## config.mk

```make
export PLATFORM = asap7
export DESIGN_NAME = uart_rx_param
export DESIGN_NICKNAME = d
export VERILOG_FILES = /design/src/rtl/uart_rx_pkg.sv /design/src/rtl/uart_rx_sync.sv /design/src/rtl/uart_rx_param.sv
export SDC_FILE = /design/constraint.sdc
export NUM_CORES = 1
export LEC_CHECK = 0
export ABC_AREA = 1
export BUFFER_PORTS_ARGS = -buffer_cell BUFx2_ASAP7_75t_R
export CORE_UTILIZATION = 55
export CORNER = BC
export DETAILED_ROUTE_END_ITERATION = 8
export PLACE_DENSITY_LB_ADDON = 0.1
export SLEW_MARGIN = 10
export SYNTH_ARGS = -nofsm -noshare
export SYNTH_HDL_FRONTEND = slang
export SYNTH_SLANG_ARGS = --single-unit
```

## constraint.sdc

```tcl
# times in ps, capacitances in fF
create_clock -name clk -period 270 [get_ports clk]
set_clock_uncertainty 20 [all_clocks]
set_input_delay 40.5 -clock clk [delete_from_list [all_inputs] [get_ports clk]]
set_output_delay 40.5 -clock clk [all_outputs]
set_load 5 [all_outputs]
```

## src/rtl/uart_rx_pkg.sv

```systemverilog
// Shared definitions for the parametrised UART receiver: FSM state encoding
// and the helper used to size the bit-period and bit-index counters.
package uart_rx_pkg;

    typedef enum logic [2:0] {
        ST_IDLE   = 3'd0,
        ST_START  = 3'd1,
        ST_DATA   = 3'd2,
        ST_PARITY = 3'd3,
        ST_STOP   = 3'd4
    } state_t;

    // Smallest legal frame geometry the receiver is designed for.
    localparam int MIN_CLKS_PER_BIT = 3;
    localparam int MIN_DATA_BITS    = 5;
    localparam int MAX_DATA_BITS    = 9;

    // Counter width able to hold 0..n-1; never narrower than one bit.
    function automatic int count_width(input int n);
        return (n < 2) ? 1 : $clog2(n);
    endfunction

endpackage

```

## src/rtl/uart_rx_sync.sv

```systemverilog
// Two-flop synchroniser for the asynchronous rx line plus a registered copy
// of the synchronised value used to detect a 1->0 (start-bit) edge.
module uart_rx_sync (
    input  logic clk,
    input  logic rst_n,
    input  logic rx,
    output logic rx_sync,
    output logic rx_fall
);

    logic meta_q;
    logic sync_q;
    logic prev_q;

    // Synchroniser chain and edge-history flop.
    // NOTE: reset to 1 (line idle level) so leaving reset never looks like a start edge.
    always_ff @(posedge clk or negedge rst_n) begin
        if (!rst_n) begin
            meta_q <= 1'b1;
            sync_q <= 1'b1;
            prev_q <= 1'b1;
        end else begin
            // NOTE: non-blocking assignments make each flop sample the previous stage's old value.
            meta_q <= rx;
            sync_q <= meta_q;
            prev_q <= sync_q;
        end
    end

    assign rx_sync = sync_q;
    assign rx_fall = prev_q & ~sync_q;

endmodule

```

## src/rtl/uart_rx_param.sv

```systemverilog
// Parametrised UART receiver: oversamples rx, deframes start/data/[parity]/stop
// and hands words to the consumer over a valid/ready port with per-word
// frame/parity flags and a sticky overrun flag.
// Optional feature macro: UART_RX_PARITY_EN (one parity bit between data and stop).
module uart_rx_param
    import uart_rx_pkg::*;
#(
    parameter int DATA_BITS    = 8,
    parameter int CLKS_PER_BIT = 5,
    parameter int PARITY_ODD   = 0
) (
    input  logic                 clk,
    input  logic                 rst_n,
    input  logic                 rx,
    output logic [DATA_BITS-1:0] rx_data,
    output logic                 rx_valid,
    input  logic                 rx_ready,
    output logic                 frame_err,
    output logic                 parity_err,
    output logic                 overrun,
    output logic                 busy
);

`ifdef UART_RX_PARITY_EN
    localparam logic PAR_EN = 1'b1;
`else
    localparam logic PAR_EN = 1'b0;
`endif

    localparam int CNT_W = count_width(CLKS_PER_BIT);
    localparam int IDX_W = count_width(DATA_BITS);

    // Start bit is checked near its middle; later bits one full period apart.
    localparam logic [CNT_W-1:0] CNT_MID  = CNT_W'((CLKS_PER_BIT - 1) / 2);
    localparam logic [CNT_W-1:0] CNT_LAST = CNT_W'(CLKS_PER_BIT - 1);
    localparam logic [IDX_W-1:0] IDX_LAST = IDX_W'(DATA_BITS - 1);
    localparam logic             ODD      = (PARITY_ODD != 0);

    logic rx_s;
    logic rx_fall;

    uart_rx_sync u_sync (
        .clk     (clk),
        .rst_n   (rst_n),
        .rx      (rx),
        .rx_sync (rx_s),
        .rx_fall (rx_fall)
    );

    state_t               state_q, state_d;
    logic [CNT_W-1:0]     cnt_q, cnt_d;
    logic [IDX_W-1:0]     idx_q, idx_d;
    logic [DATA_BITS-1:0] shift_q, shift_d;
    logic                 done_q, done_d;
    logic                 ferr_q, ferr_d;
    logic                 perr_q, perr_d;

    logic                 parity_err_q;
    logic                 handshake;

    // Frame FSM, counters and shift register: state registers.
    always_ff @(posedge clk or negedge rst_n) begin
        if (!rst_n) begin
            state_q <= ST_IDLE;
            cnt_q   <= '0;
            idx_q   <= '0;
            shift_q <= '0;
            done_q  <= 1'b0;
            ferr_q  <= 1'b0;
            perr_q  <= 1'b0;
        end else begin
            state_q <= state_d;
            cnt_q   <= cnt_d;
            idx_q   <= idx_d;
            shift_q <= shift_d;
            done_q  <= done_d;
            ferr_q  <= ferr_d;
            perr_q  <= perr_d;
        end
    end

    // Frame FSM next-state logic: walks start/data/[parity]/stop and flags completion.
    always_comb begin
        // NOTE: every signal gets a default first, so no path through the case infers a latch.
        state_d = state_q;
        cnt_d   = cnt_q;
        idx_d   = idx_q;
        shift_d = shift_q;
        done_d  = 1'b0;
        ferr_d  = ferr_q;
        perr_d  = perr_q;

        case (state_q)
            ST_IDLE: begin
                // Only a real 1->0 edge starts a frame; a line stuck low is ignored.
                if (rx_fall) begin
                    state_d = ST_START;
                    cnt_d   = '0;
                end
            end

            ST_START: begin
                if (cnt_q == CNT_MID) begin
                    if (rx_s) begin
                        state_d = ST_IDLE;   // glitch: line back high mid start bit
                    end else begin
                        state_d = ST_DATA;
                        cnt_d   = '0;
                        idx_d   = '0;
                        perr_d  = 1'b0;
                    end
                end else begin
                    cnt_d = cnt_q + 1'b1;
                end
            end

            ST_DATA: begin
                if (cnt_q == CNT_LAST) begin
                    cnt_d   = '0;
                    shift_d = {rx_s, shift_q[DATA_BITS-1:1]};   // LSB arrives first
                    if (idx_q == IDX_LAST) begin
                        state_d = PAR_EN ? ST_PARITY : ST_STOP;
                    end else begin
                        idx_d = idx_q + 1'b1;
                    end
                end else begin
                    cnt_d = cnt_q + 1'b1;
                end
            end

            ST_PARITY: begin
                if (cnt_q == CNT_LAST) begin
                    cnt_d   = '0;
                    perr_d  = rx_s != ((^shift_q) ^ ODD);
                    state_d = ST_STOP;
                end else begin
                    cnt_d = cnt_q + 1'b1;
                end
            end

            ST_STOP: begin
                // Return to IDLE on the sample itself so a back-to-back start edge is seen.
                if (cnt_q == CNT_LAST) begin
                    cnt_d   = '0;
                    ferr_d  = ~rx_s;
                    done_d  = 1'b1;
                    state_d = ST_IDLE;
                end else begin
                    cnt_d = cnt_q + 1'b1;
                end
            end

            default: begin
                state_d = ST_IDLE;
            end
        endcase
    end

    assign handshake = rx_valid & rx_ready;

    // Output register: loads a completed word unless the previous one is still pending.
    always_ff @(posedge clk or negedge rst_n) begin
        if (!rst_n) begin
            rx_data      <= '0;
            rx_valid     <= 1'b0;
            frame_err    <= 1'b0;
            parity_err_q <= 1'b0;
            overrun      <= 1'b0;
        end else if (done_q) begin
            if (!rx_valid || rx_ready) begin
                // Empty slot, or the old word leaves this cycle: take the new one.
                rx_data      <= shift_q;
                rx_valid     <= 1'b1;
                frame_err    <= ferr_q;
                parity_err_q <= perr_q;
            end else begin
                overrun <= 1'b1;        // keep the old word, drop the new one
            end
        end else if (handshake) begin
            rx_valid <= 1'b0;
            overrun  <= 1'b0;
        end
    end

    assign parity_err = PAR_EN ? parity_err_q : 1'b0;
    assign busy       = (state_q != ST_IDLE);

endmodule

```

==> results of run 1 <==
==> stage by stage <==
stage	total power (W)	utilization	std cells	cell area, sq um
after floorplan	0.0006953	-	214	27.53
after global placement	0.0007374	0.6369	274	29.48
after detailed placement	0.0007452	0.6369	274	29.48
after CTS	0.0008872	0.6614	285	30.62
after global routing	0.0009172	0.6630	286	30.69
final	0.0008798	0.6630	286	30.69
==> metal layers <==
metal	share of wire	GRT usage	vias to the layer above	wire length [um]
M6	0	0	0	0
M1	-	-	619	-
M2	0.39	0.1336	822	137
M4	0.066	0.02114	15	23
M5	0.026	0.01938	0	9
M3	0.51	0.1249	54	178
M7	0	0	-	0
==> power by group <==
group	total (W)	switching (W)	internal, W
sequential	0.000282	0.0000623	0.000220
combinational	0.000456	0.000284	0.000172
clock	0.000142	0.0000649	0.0000771
total	0.000880	0.000411	0.000469
==> synth_stat cells <==
cell         count
INVx1           35
DFFASRHQNx1     33
NOR2x1          27
AO21x1          19
NAND2x1         14
AOI21x1          8
OAI21x1          6
NOR2x2           5
INVx2            4
NAND2x2          4
BUFx6f           3
NAND3x1          3
AND2x2           2
AOI211x1         2
NAND3x2          2
XNOR2x2          2
AND2x4           1
AND3x1           1
AO21x2           1
AO32x1           1
BUFx2            1
BUFx3            1
INVx4            1
NOR3x1           1
OA21x2           1
OR4x1            1
TIEHIx1          1
TIELOx1          1
XOR2x2           1
==> logic make-up after synthesis <==
logic type	Yosys count	synth area share
xor+xnor	3	0.01842
compound gates	38	0.1518
flops	33	0.4788
simple gates	61	0.2539
other cells	2	0.003348
buf+inv	45	0.09375
==> flip-flops by register name (all words and copies together) (netlist names) <==
register,count
u_sync.prev_q,1
done_q,1
frame_err,1
u_sync.rx_sync,1
shift_q,8
idx_q,3
overrun,1
state_q,3
ferr_q,1
u_sync.meta_q,1
cnt_q,3
rx_data,8
rx_valid,1
==> worst reg2reg max path: stages, from the launching register on <==
cell         delay, ps
DFFASRHQNx1         66
NAND2x2             24
NOR2x2              20
NAND2x2             21
NAND2x2             14
INVx2               10
AOI21x1             12
NOR2x2               8
==> how the worst min path moves through the flow <==
stage	depth (start not counted)	from	endpoint
detailed placement	1	u_sync.meta_q	u_sync.rx_sync
global placement	1	u_sync.meta_q	u_sync.rx_sync
global route	4	rx_ready	rx_valid
CTS	3	rx	u_sync.meta_q
floorplan	0	rst_n	u_sync.meta_q
finish	4	rx_ready	rx_valid
==> area by class of cell <==
cell class	instances	area [sq um]	share of cell area
flip-flops and latches	33	12.51	0.4076
multi-input cells	102	11.08	0.3610
inverters	40	1.852	0.06033
tie cells	34	1.487	0.04846
well taps	50	1.458	0.04751
repair buffers	19	1.385	0.04513
clock buffers	7	0.8311	0.02708
clock inverters	1	0.08748	0.002850
==> summary.txt, run 1 <==
Outcome
  – Status: complete, no violations

Die
  – Die width: between 8 and 9 um
  – Die Y: ~8.9 um
  – I/O pins: 17
  – Total core area: 46.29 sq um
  – Starting Density: 0.5644
  – Rows: 25
  – Die area: between 70 and 80 sq um

Route
  – Via Count: around 1.5k
  – DR DRC count: 0
  – First-iteration detailed-routing DRC count: 24
  – Router iterations before antenna repair: 2
  – Vias/cell: between 5 and 6
  – Final ANT Viol Nets: 0
  – Avg WL per Cell: around 1.2 um
  – Routed wire length: approximately 350 um

Worst setup path
  – Worst r2r src: state_q[1]
  – Critical path's slowest cell: DFFASRHQNx1
  – CP max stage delay: ~66 ps
  – Critical Path RT: 210 ps
  – Cells along the critical path: NAND2x2, NOR2x1, INVx1, BUFx2
  – Crit end category: primary output
  – CP Buf/Inv Count: 2
  – WP data arrival: 179 ps
  – Crit path max-delay family: flip-flops
  – CP Depth: 4
  – Crit-path max FO: 6
  – R2R depth: 7
  – Startpoint types: register
  – Setup slack, reg-to-reg: approximately 63 ps
  – R2R Path End: state_q[2]
  – Worst setup path startpoint: state_q[1]
  – Worst Setup EP: busy
  – Crit Path Class: reg2out

Place
  – Routability cong.: about 0.52
  – DP HPWL: 267.4 um
  – Port buffer count: 15
  – Dpl ws: roughly 65 ps

Synthesis
  – Cells after Synth: ~180
  – Post-Syn Area: approximately 26 sq um
  – Area contributors post-synth: DFFASRHQNx1 48%, NOR2x1 9.0%, AO21x1 6.4%
  – Avg Cell Area, Syn: about 0.14 sq um
  – Share of the yosys chip area belonging to registers: 0.4788
  – YS warnings: 1
  – Count of different cell masters after synthesis: 29
  – FF+latch count, synth: 33
  – Leading area contributor after synthesis: DFFASRHQNx1
  – Synth top area share: 0.4788

Final layout
  – Final #Nets: 239
  – Synthesis-to-finish area growth: 17.47%
  – Fillcell total: about 260
  – Share of cells above drive strength 1: 0.2161
  – N_diodes: 0
  – Commonest non-fill, non-tap cell in the layout: INVx1
  – Commonest non-fill, non-tap cells in the layout: 35 x INVx1, 33 x DFFASRHQNx1, 33 x TIEHIx1, 27 x NOR2x1, 24 x BUFx2

CTS
  – CTS tree: built
  – Hold-fix buffers, CTS: 3
  – Clk Latency, worst-skew pair: about 37 ps
  – # resized after CTS: 0
  – Clock tree root buffer cell: BUFx2
  – CTS clock-pin slew for the worst setup and hold paths: approximately 24 ps
  – Post-CTS Setup Repair Bufs: 0
  – Longest Clk Path Bufs: 2
  – CTS sink count: 33
  – H-tree Lvls: 2
  – Num CTS Buffers: 5

Timing
  – Least-Margin Pin Slew: between 100 and 150 ps
  – RSZ-0062 raised after global routing: false
  – Min Hold Slack: ~5.7 ps
  – Fin. Hold Viols: 0
  – Period minus WS final: approximately 240 ps
  – Final worst slack: between 30 and 40 ps
  – Achievable clock frequency: between 4000 and 5000 MHz
  – TNS Setup: 0 ps
  – Final setup viols: 0
  – Slew Limit Fails: 0
  – Headroom to the max-slew limit: 0.6516
  – Period utilization: 0.8873

Power
  – Power Dens Cells: between 20000 and 30000 nW/um^2
  – Peak VDD IR: around 0.0055 V
  – Lkg Pwr: 13.94 nW

Hold path
  – Worst Hold Class: in2reg

GRT
  – Vias in the first global route: approximately 1.5k
  – Grt total ovfl: 0
  – Global-route wire length before repair: approximately 620 um
  – GRT Util Overall: 0.06129
  – Largest net degree at the start of global routing: 34

Run
  – MaxCap Viol Count: 0
Note: power is estimated with default switching activity, not from simulation.
==> run 2, diff against run 1 <==
==> constraint.sdc (replaced) <==
# times in ps, capacitances in fF
create_clock -name clk -period 272 [get_ports clk]
set_clock_uncertainty 20 [all_clocks]
set_input_delay 40.8 -clock clk [delete_from_list [all_inputs] [get_ports clk]]
set_output_delay 40.8 -clock clk [all_outputs]
set_load 5 [all_outputs]
==> run 2 against run 1 <==
Effect of this change:
- routed wire length rose by 2.0%
- critical path depth is the same
- first-iteration DRC count decreased by 29%
- non-clock buffer count fell by 1
- clock-buffer cell count is 1 higher
- worst setup slack better by 3.6 ps
- sequential share of layout area increased by 0.12 points
- flip-flop and latch count unchanged
- die area unchanged
==> summary.txt, run 2 (same netlist as run 1, synthesis figures left out) <==
Worst setup path
  – Crit-path max FO: 6
  – Crit Path Class: reg2out
  – CP max stage delay: between 60 and 70 ps
  – Critical Path RT: between 200 and 250 ps
  – Crit end category: primary output
  – Worst r2r src: state_q[1]
  – Cells along the critical path: NAND2x2, NOR2x1, INVx1, BUFx2
  – R2R Path End: state_q[2]
  – Setup slack, reg-to-reg: roughly 65 ps
  – Critical path's slowest cell: DFFASRHQNx1
  – Worst Setup EP: busy
  – CP Buf/Inv Count: 2
  – CP Depth: 4
  – Worst setup path startpoint: state_q[1]
  – Startpoint types: register
  – R2R depth: 7
  – Crit path max-delay family: flip-flops
  – WP data arrival: ~180 ps

Final layout
  – Fin util: 0.6611
  – Commonest non-fill, non-tap cells in the layout: 35 x INVx1, 33 x DFFASRHQNx1, 33 x TIEHIx1, 27 x NOR2x1, 24 x BUFx2
  – N_diodes: 0
  – Synthesis-to-finish area growth: 17.13%
  – Commonest non-fill, non-tap cell in the layout: INVx1
  – Non-Filler Instances: between 200 and 300
  – Top Registers: rx_data (8), shift_q (8)
  – Share of cells above drive strength 1: 0.2128
  – Final #Nets: ~240

Timing
  – Period minus WS final: about 240 ps
  – Final setup viols: 0
  – TNS Setup: 0 ps
  – Period utilization: 0.8749
  – RSZ-0062 raised after global routing: false
  – Headroom to the max-slew limit: 0.6625
  – Least-Margin Pin Slew: between 100 and 150 ps
  – Slew Limit Fails: 0
  – Fin. Hold Viols: 0
  – Achievable clock frequency: 4202 MHz
  – Final worst slack: around 34 ps

Power
  – Power Dens Cells: about 28000 nW/um^2
  – Peak VDD IR: 0.005284 V
  – Lkg Pwr: approximately 14 nW

Die
  – Rows: 25
  – Die width: between 8 and 9 um
  – I/O pins: 17
  – Die Y: roughly 8.9 um
  – Die area: just under 80 sq um
  – Total core area: around 46 sq um
  – Starting Density: 0.5644

CTS
  – CTS tree: built
  – Clk Latency, worst-skew pair: 37 ps
  – Num CTS Buffers: 5
  – Longest Clk Path Bufs: 2
  – Post-CTS Setup Repair Bufs: 0
  – Clock tree root buffer cell: BUFx2
  – CTS sink count: 33
  – # resized after CTS: 0
  – CTS clock-pin slew for the worst setup and hold paths: 22 ps
  – H-tree Lvls: 2

GRT
  – Grt total ovfl: 0
  – Vias in the first global route: 1453
  – Largest net degree at the start of global routing: 34
  – GRT Util Overall: 0.06299
  – Global-route wire length before repair: about 630 um

Place
  – Routability cong.: around 0.52
  – Port buffer count: 15
  – Inst Count DP: roughly 270
  – Dpl ws: just under 70 ps
  – DP HPWL: 274.3 um

Route
  – Final ANT Viol Nets: 0
  – Routed wire length: ~360 um
  – Router iterations before antenna repair: 2
  – Via Count: between 1.5k and 2k
  – Avg WL per Cell: between 1 and 1.5 um
  – DR DRC count: 0
  – Vias/cell: ~5.4
  – First-iteration detailed-routing DRC count: 17

Hold path
  – Worst Hold Class: in2reg

Outcome
  – Status: complete, no violations

Run
  – MaxCap Viol Count: 0
run 2: changes by cell type in the layout (fill, tap and decap cells not counted), sizes merged:
cell | before | now
INV | 41 | 40
run 2: worst min-delay path by stage:
stage,from,to,slack (ps),cells after the start
4_1_cts,rst_n,rx_data[5],0.3,1
6_report,rx,u_sync.meta_q,4,3
2_1_floorplan,rst_n,u_sync.meta_q,-5,0
3_3_place_gp,u_sync.meta_q,u_sync.rx_sync,11,1
3_5_place_dp,u_sync.meta_q,u_sync.rx_sync,11,1
5_1_grt,rx,u_sync.meta_q,2,3
run 2: final cells by class:
type / count / area, sq um
clock buffers: 8 / 0.9040
fillers: 258 / 15.69
inverters: 40 / 1.852
multi-input cells: 102 / 11.08
flip-flops and latches: 33 / 12.51
well taps: 50 / 1.458
tie cells: 34 / 1.487
repair buffers: 18 / 1.312
run 2: tightest hold or removal path: cells and delay by family:
family	cells	cell delay, ps
buffers and inverters	3	35
run 2: per-stage QoR:
step                hold WS [ps]  area, sq um  total power [W]
global route               1.577        30.60        0.0009086
global placement           11.34        29.48        0.0007320
finish                     4.222        30.60        0.0008706
detailed placement         11.49        29.48        0.0007395
floorplan                 -4.992        27.53        0.0006902
CTS                       0.2796        30.53        0.0008781
run 2: power breakdown:
| group | total, W | internal (W) | switching, W |
|---|---|---|---|
| Sequential | 0.000280 | 0.000218 | 0.0000614 |
| Combinational | 0.000452 | 0.000170 | 0.000282 |
| Clock | 0.000139 | 0.0000787 | 0.0000603 |
| Total | 0.000871 | 0.000467 | 0.000403 |
run 2: repair_timing:
action                     in CTS  in global routing
hold endpoints to repair        1                  9
setup endpoints to repair       0                  0
hold buffers                    2                  1
run 2: per-layer routing:
layer	global-route usage	up-vias	wire length, um
M1	-	618	-
M2	0.1348	839	130
M3	0.1278	55	187
M4	0.02273	16	27
M5	0.02270	0	10
M6	0	0	0
M7	0	-	0
==> run 3, diff against run 2 <==
--- a/config.mk
+++ b/config.mk
@@ -5,7 +5,6 @@
 export SDC_FILE = /design/constraint.sdc
 export NUM_CORES = 1
 export LEC_CHECK = 0
-export ABC_AREA = 1
 export BUFFER_PORTS_ARGS = -buffer_cell BUFx2_ASAP7_75t_R
 export CORE_UTILIZATION = 55
 export CORNER = BC
==> run 3 against run 2 <==
Effect of this change:
- non-clock buffer count increased by 5
- flip-flop and latch count unchanged
- combinational power decreased by 19%
- fmax increased by 3.6%
- sequential share of layout area increased by 3.1 points
- core utilization increased by 0.45 points
- clock-buffer cell count decreased by 2
- final cell count decreased by 8.1%
- final area decreased by 7.1%
- routed wire length increased by 5.4%
- hold slack got worse by 4.0 ps
- die area decreased by 6.0%
- largest cell class unchanged
==> summary.txt, run 3 <==
Final layout
  – Share of cells above drive strength 1: 0.2477
  – Final #Nets: about 220
  – N_diodes: 0
  – Synthesis-to-finish area growth: 17.76%
  – Non-Filler Instances: around 260
  – Top Registers: rx_data (8), shift_q (8)
  – Commonest non-fill, non-tap cells in the layout: 33 x DFFASRHQNx1, 33 x TIEHIx1, 24 x BUFx2, 21 x INVx1, 18 x NAND2x1
  – Fillcell total: 223

CTS
  – Clock tree root buffer cell: BUFx2
  – CTS tree: built
  – Num CTS Buffers: 5
  – # resized after CTS: 0
  – Post-CTS Setup Repair Bufs: 0
  – CTS clock-pin slew for the worst setup and hold paths: 23 ps
  – CTS sink count: 33
  – Hold-fix buffers, CTS: 3
  – Clk Latency, worst-skew pair: about 38 ps
  – H-tree Lvls: 2
  – Longest Clk Path Bufs: 2

Worst setup path
  – Crit path max-delay family: compound AO/OA/AOI/OAI gates
  – Crit-path max FO: 8
  – WP data arrival: approximately 230 ps
  – CP Buf/Inv Count: 0
  – Startpoint types: register
  – Cells along the critical path: AND2x4, AND5x1, AO221x1, AO21x1, AO32x2
  – Critical path's slowest cell: DFFASRHQNx1
  – CP max stage delay: 70 ps
  – Critical Path RT: ~280 ps
  – Crit end category: register
  – R2R depth: 5
  – Crit Path Class: reg2reg
  – CP Depth: 5

Synthesis
  – Avg Cell Area, Syn: 0.1499 sq um
  – Count of different cell masters after synthesis: 30
  – Synth top area share: 0.5184
  – Top-count cell post-synth: DFFASRHQNx1
  – Post-Syn Area: roughly 24 sq um
  – Leading area contributor after synthesis: DFFASRHQNx1
  – Cells after Synth: 161
  – Commonest cells in the netlist: 33 x DFFASRHQNx1, 21 x INVx1, 18 x NAND2x1
  – Post-synth ARST share: 1.000
  – Share of the yosys chip area belonging to registers: 0.5184
  – Post-synth top flop: DFFASRHQNx1
  – Area contributors post-synth: DFFASRHQNx1 52%, NAND2x1 6.5%, AOI21x1 4.8%
  – YS warnings: 1
  – FF+latch count, synth: 33

GRT
  – GRT Util Overall: 0.06573
  – Largest net degree at the start of global routing: 34
  – Grt total ovfl: 0
  – Vias in the first global route: 1419
  – Global-route wire length before repair: about 630 um

Die
  – Die area: ~74 sq um
  – Die Y: roughly 8.6 um
  – I/O pins: 17
  – Total core area: 42.69 sq um
  – Rows: 24
  – Die width: roughly 8.6 um
  – Starting Density: 0.5652

Place
  – Routability cong.: 0.5223
  – Port buffer count: 15
  – Inst Count DP: roughly 250
  – DP HPWL: ~270 um

Power
  – Sw power: about 0.00033 W
  – Switching Share: 0.4268
  – Power Dens Cells: 27070 nW/um^2
  – Peak VDD IR: roughly 0.0044 V
  – Comb power frac: 0.476
  – Sequential share of power: 0.379
  – Internal power: ~0.00044 W
  – Lkg Pwr: approximately 13 nW
  – Clock Power Share: 0.145

Timing
  – RSZ-0062 raised after global routing: false
  – Final setup viols: 0
  – Least-Margin Pin Slew: around 110 ps
  – Fin. Hold Viols: 0
  – Period utilization: 0.8448
  – Achievable clock frequency: ~4400 MHz
  – Slew Limit Fails: 0
  – Headroom to the max-slew limit: 0.6476
  – TNS Setup: 0 ps
  – Period minus WS final: around 230 ps

Run
  – MaxCap Viol Count: 0

Route
  – DR DRC count: 0
  – Routed wire length: 374 um
  – Router iterations before antenna repair: 3
  – First-iteration detailed-routing DRC count: 14
  – Final ANT Viol Nets: 0
  – Via Count: 1551
  – Avg WL per Cell: about 1.4 um
  – Vias/cell: roughly 5.9

Hold path
  – Worst Hold Class: in2async

Outcome
  – Status: complete, no violations
## run 3: changes by cell type after synthesis, sizes merged, moves of 3 or more
cell   before  now
NOR2       32    7
INV        40   23
AO21       20    8
AND3        1   11
OA21        1   11
BUF         5    9
OR3         0    4
AND4        0    3
AO32        1    4
NAND3       5    2
OAI21       6    3
## run 3: power groups by stage
stage | logic (W) | registers [W] | clock network (W)
floorplan | 0.000343 | 0.000280 | 0
global placement | 0.000358 | 0.000296 | 0
detailed placement | 0.000362 | 0.000297 | 0
CTS | 0.000365 | 0.000292 | 0.000113
global route | 0.000383 | 0.000296 | 0.000118
finish | 0.000366 | 0.000292 | 0.000112
## run 3: cell type report
type | instances | area, sq um | share of cell area
Clock inverter | 1 | 0.07290 | 0.002565
Tap cell | 48 | 1.400 | 0.04926
Timing Repair Buffer | 23 | 1.735 | 0.06106
Multi-Input combinational cell | 94 | 9.579 | 0.3371
Sequential cell | 33 | 12.51 | 0.4402
Tie cell | 34 | 1.487 | 0.05233
Clock buffer | 6 | 0.5978 | 0.02104
Inverter | 23 | 1.035 | 0.03643
## run 3: metal layers
metal,vias to the layer above,global-route usage,wire (um)
M5,0,0.02338,10
M1,601,-,-
M4,13,0.02885,31
M7,-,0,0
M6,0,0,0
M2,855,0.1449,146
M3,82,0.1258,186
## run 3: cells by family after synthesis
kind of cell	share of synthesized area
AND/OR/NAND/NOR	0.2097
AO/OA/AOI/OAI	0.1873
flip-flops	0.5184
buffers and inverters	0.08097
other	0.003625
## run 3: worst paths after layout
kind | slack, ps | start | end
max in group asynchronous | 186 | rst_n | u_sync.meta_q
worst min register to register | 12 | u_sync.meta_q | u_sync.rx_sync
min in group clk | 3 | rx | u_sync.meta_q
worst min-delay path | 0.2 | rst_n | rx_data[7]
worst max register to register | 42 | state_q[2] | cnt_q[2]
worst max-delay path | 42 | state_q[2] | cnt_q[2]
## run 3: worst register-to-register path, delay by kind of cell, from the launching register on
kind | cells | stage delay (ps)
DFF | 1 | 70
and+or+nand+nor | 2 | 53
AOI/OAI and AO/OA | 3 | 73
## run 3: per-stage QoR
step	power, W	instance area [sq um]	setup WS (ps)	hold slack (ps)	utilization
floorplan	0.0006230	25.53	57.49	-4.992	-
global placement	0.0006542	27.45	51.13	11.29	0.6431
detailed placement	0.0006589	27.45	49.00	11.26	0.6431
CTS	0.0007705	28.34	43.92	0.3788	0.6639
global route	0.0007968	28.42	38.84	0.02776	0.6656
finish	0.0007692	28.42	42.22	0.2491	0.6656
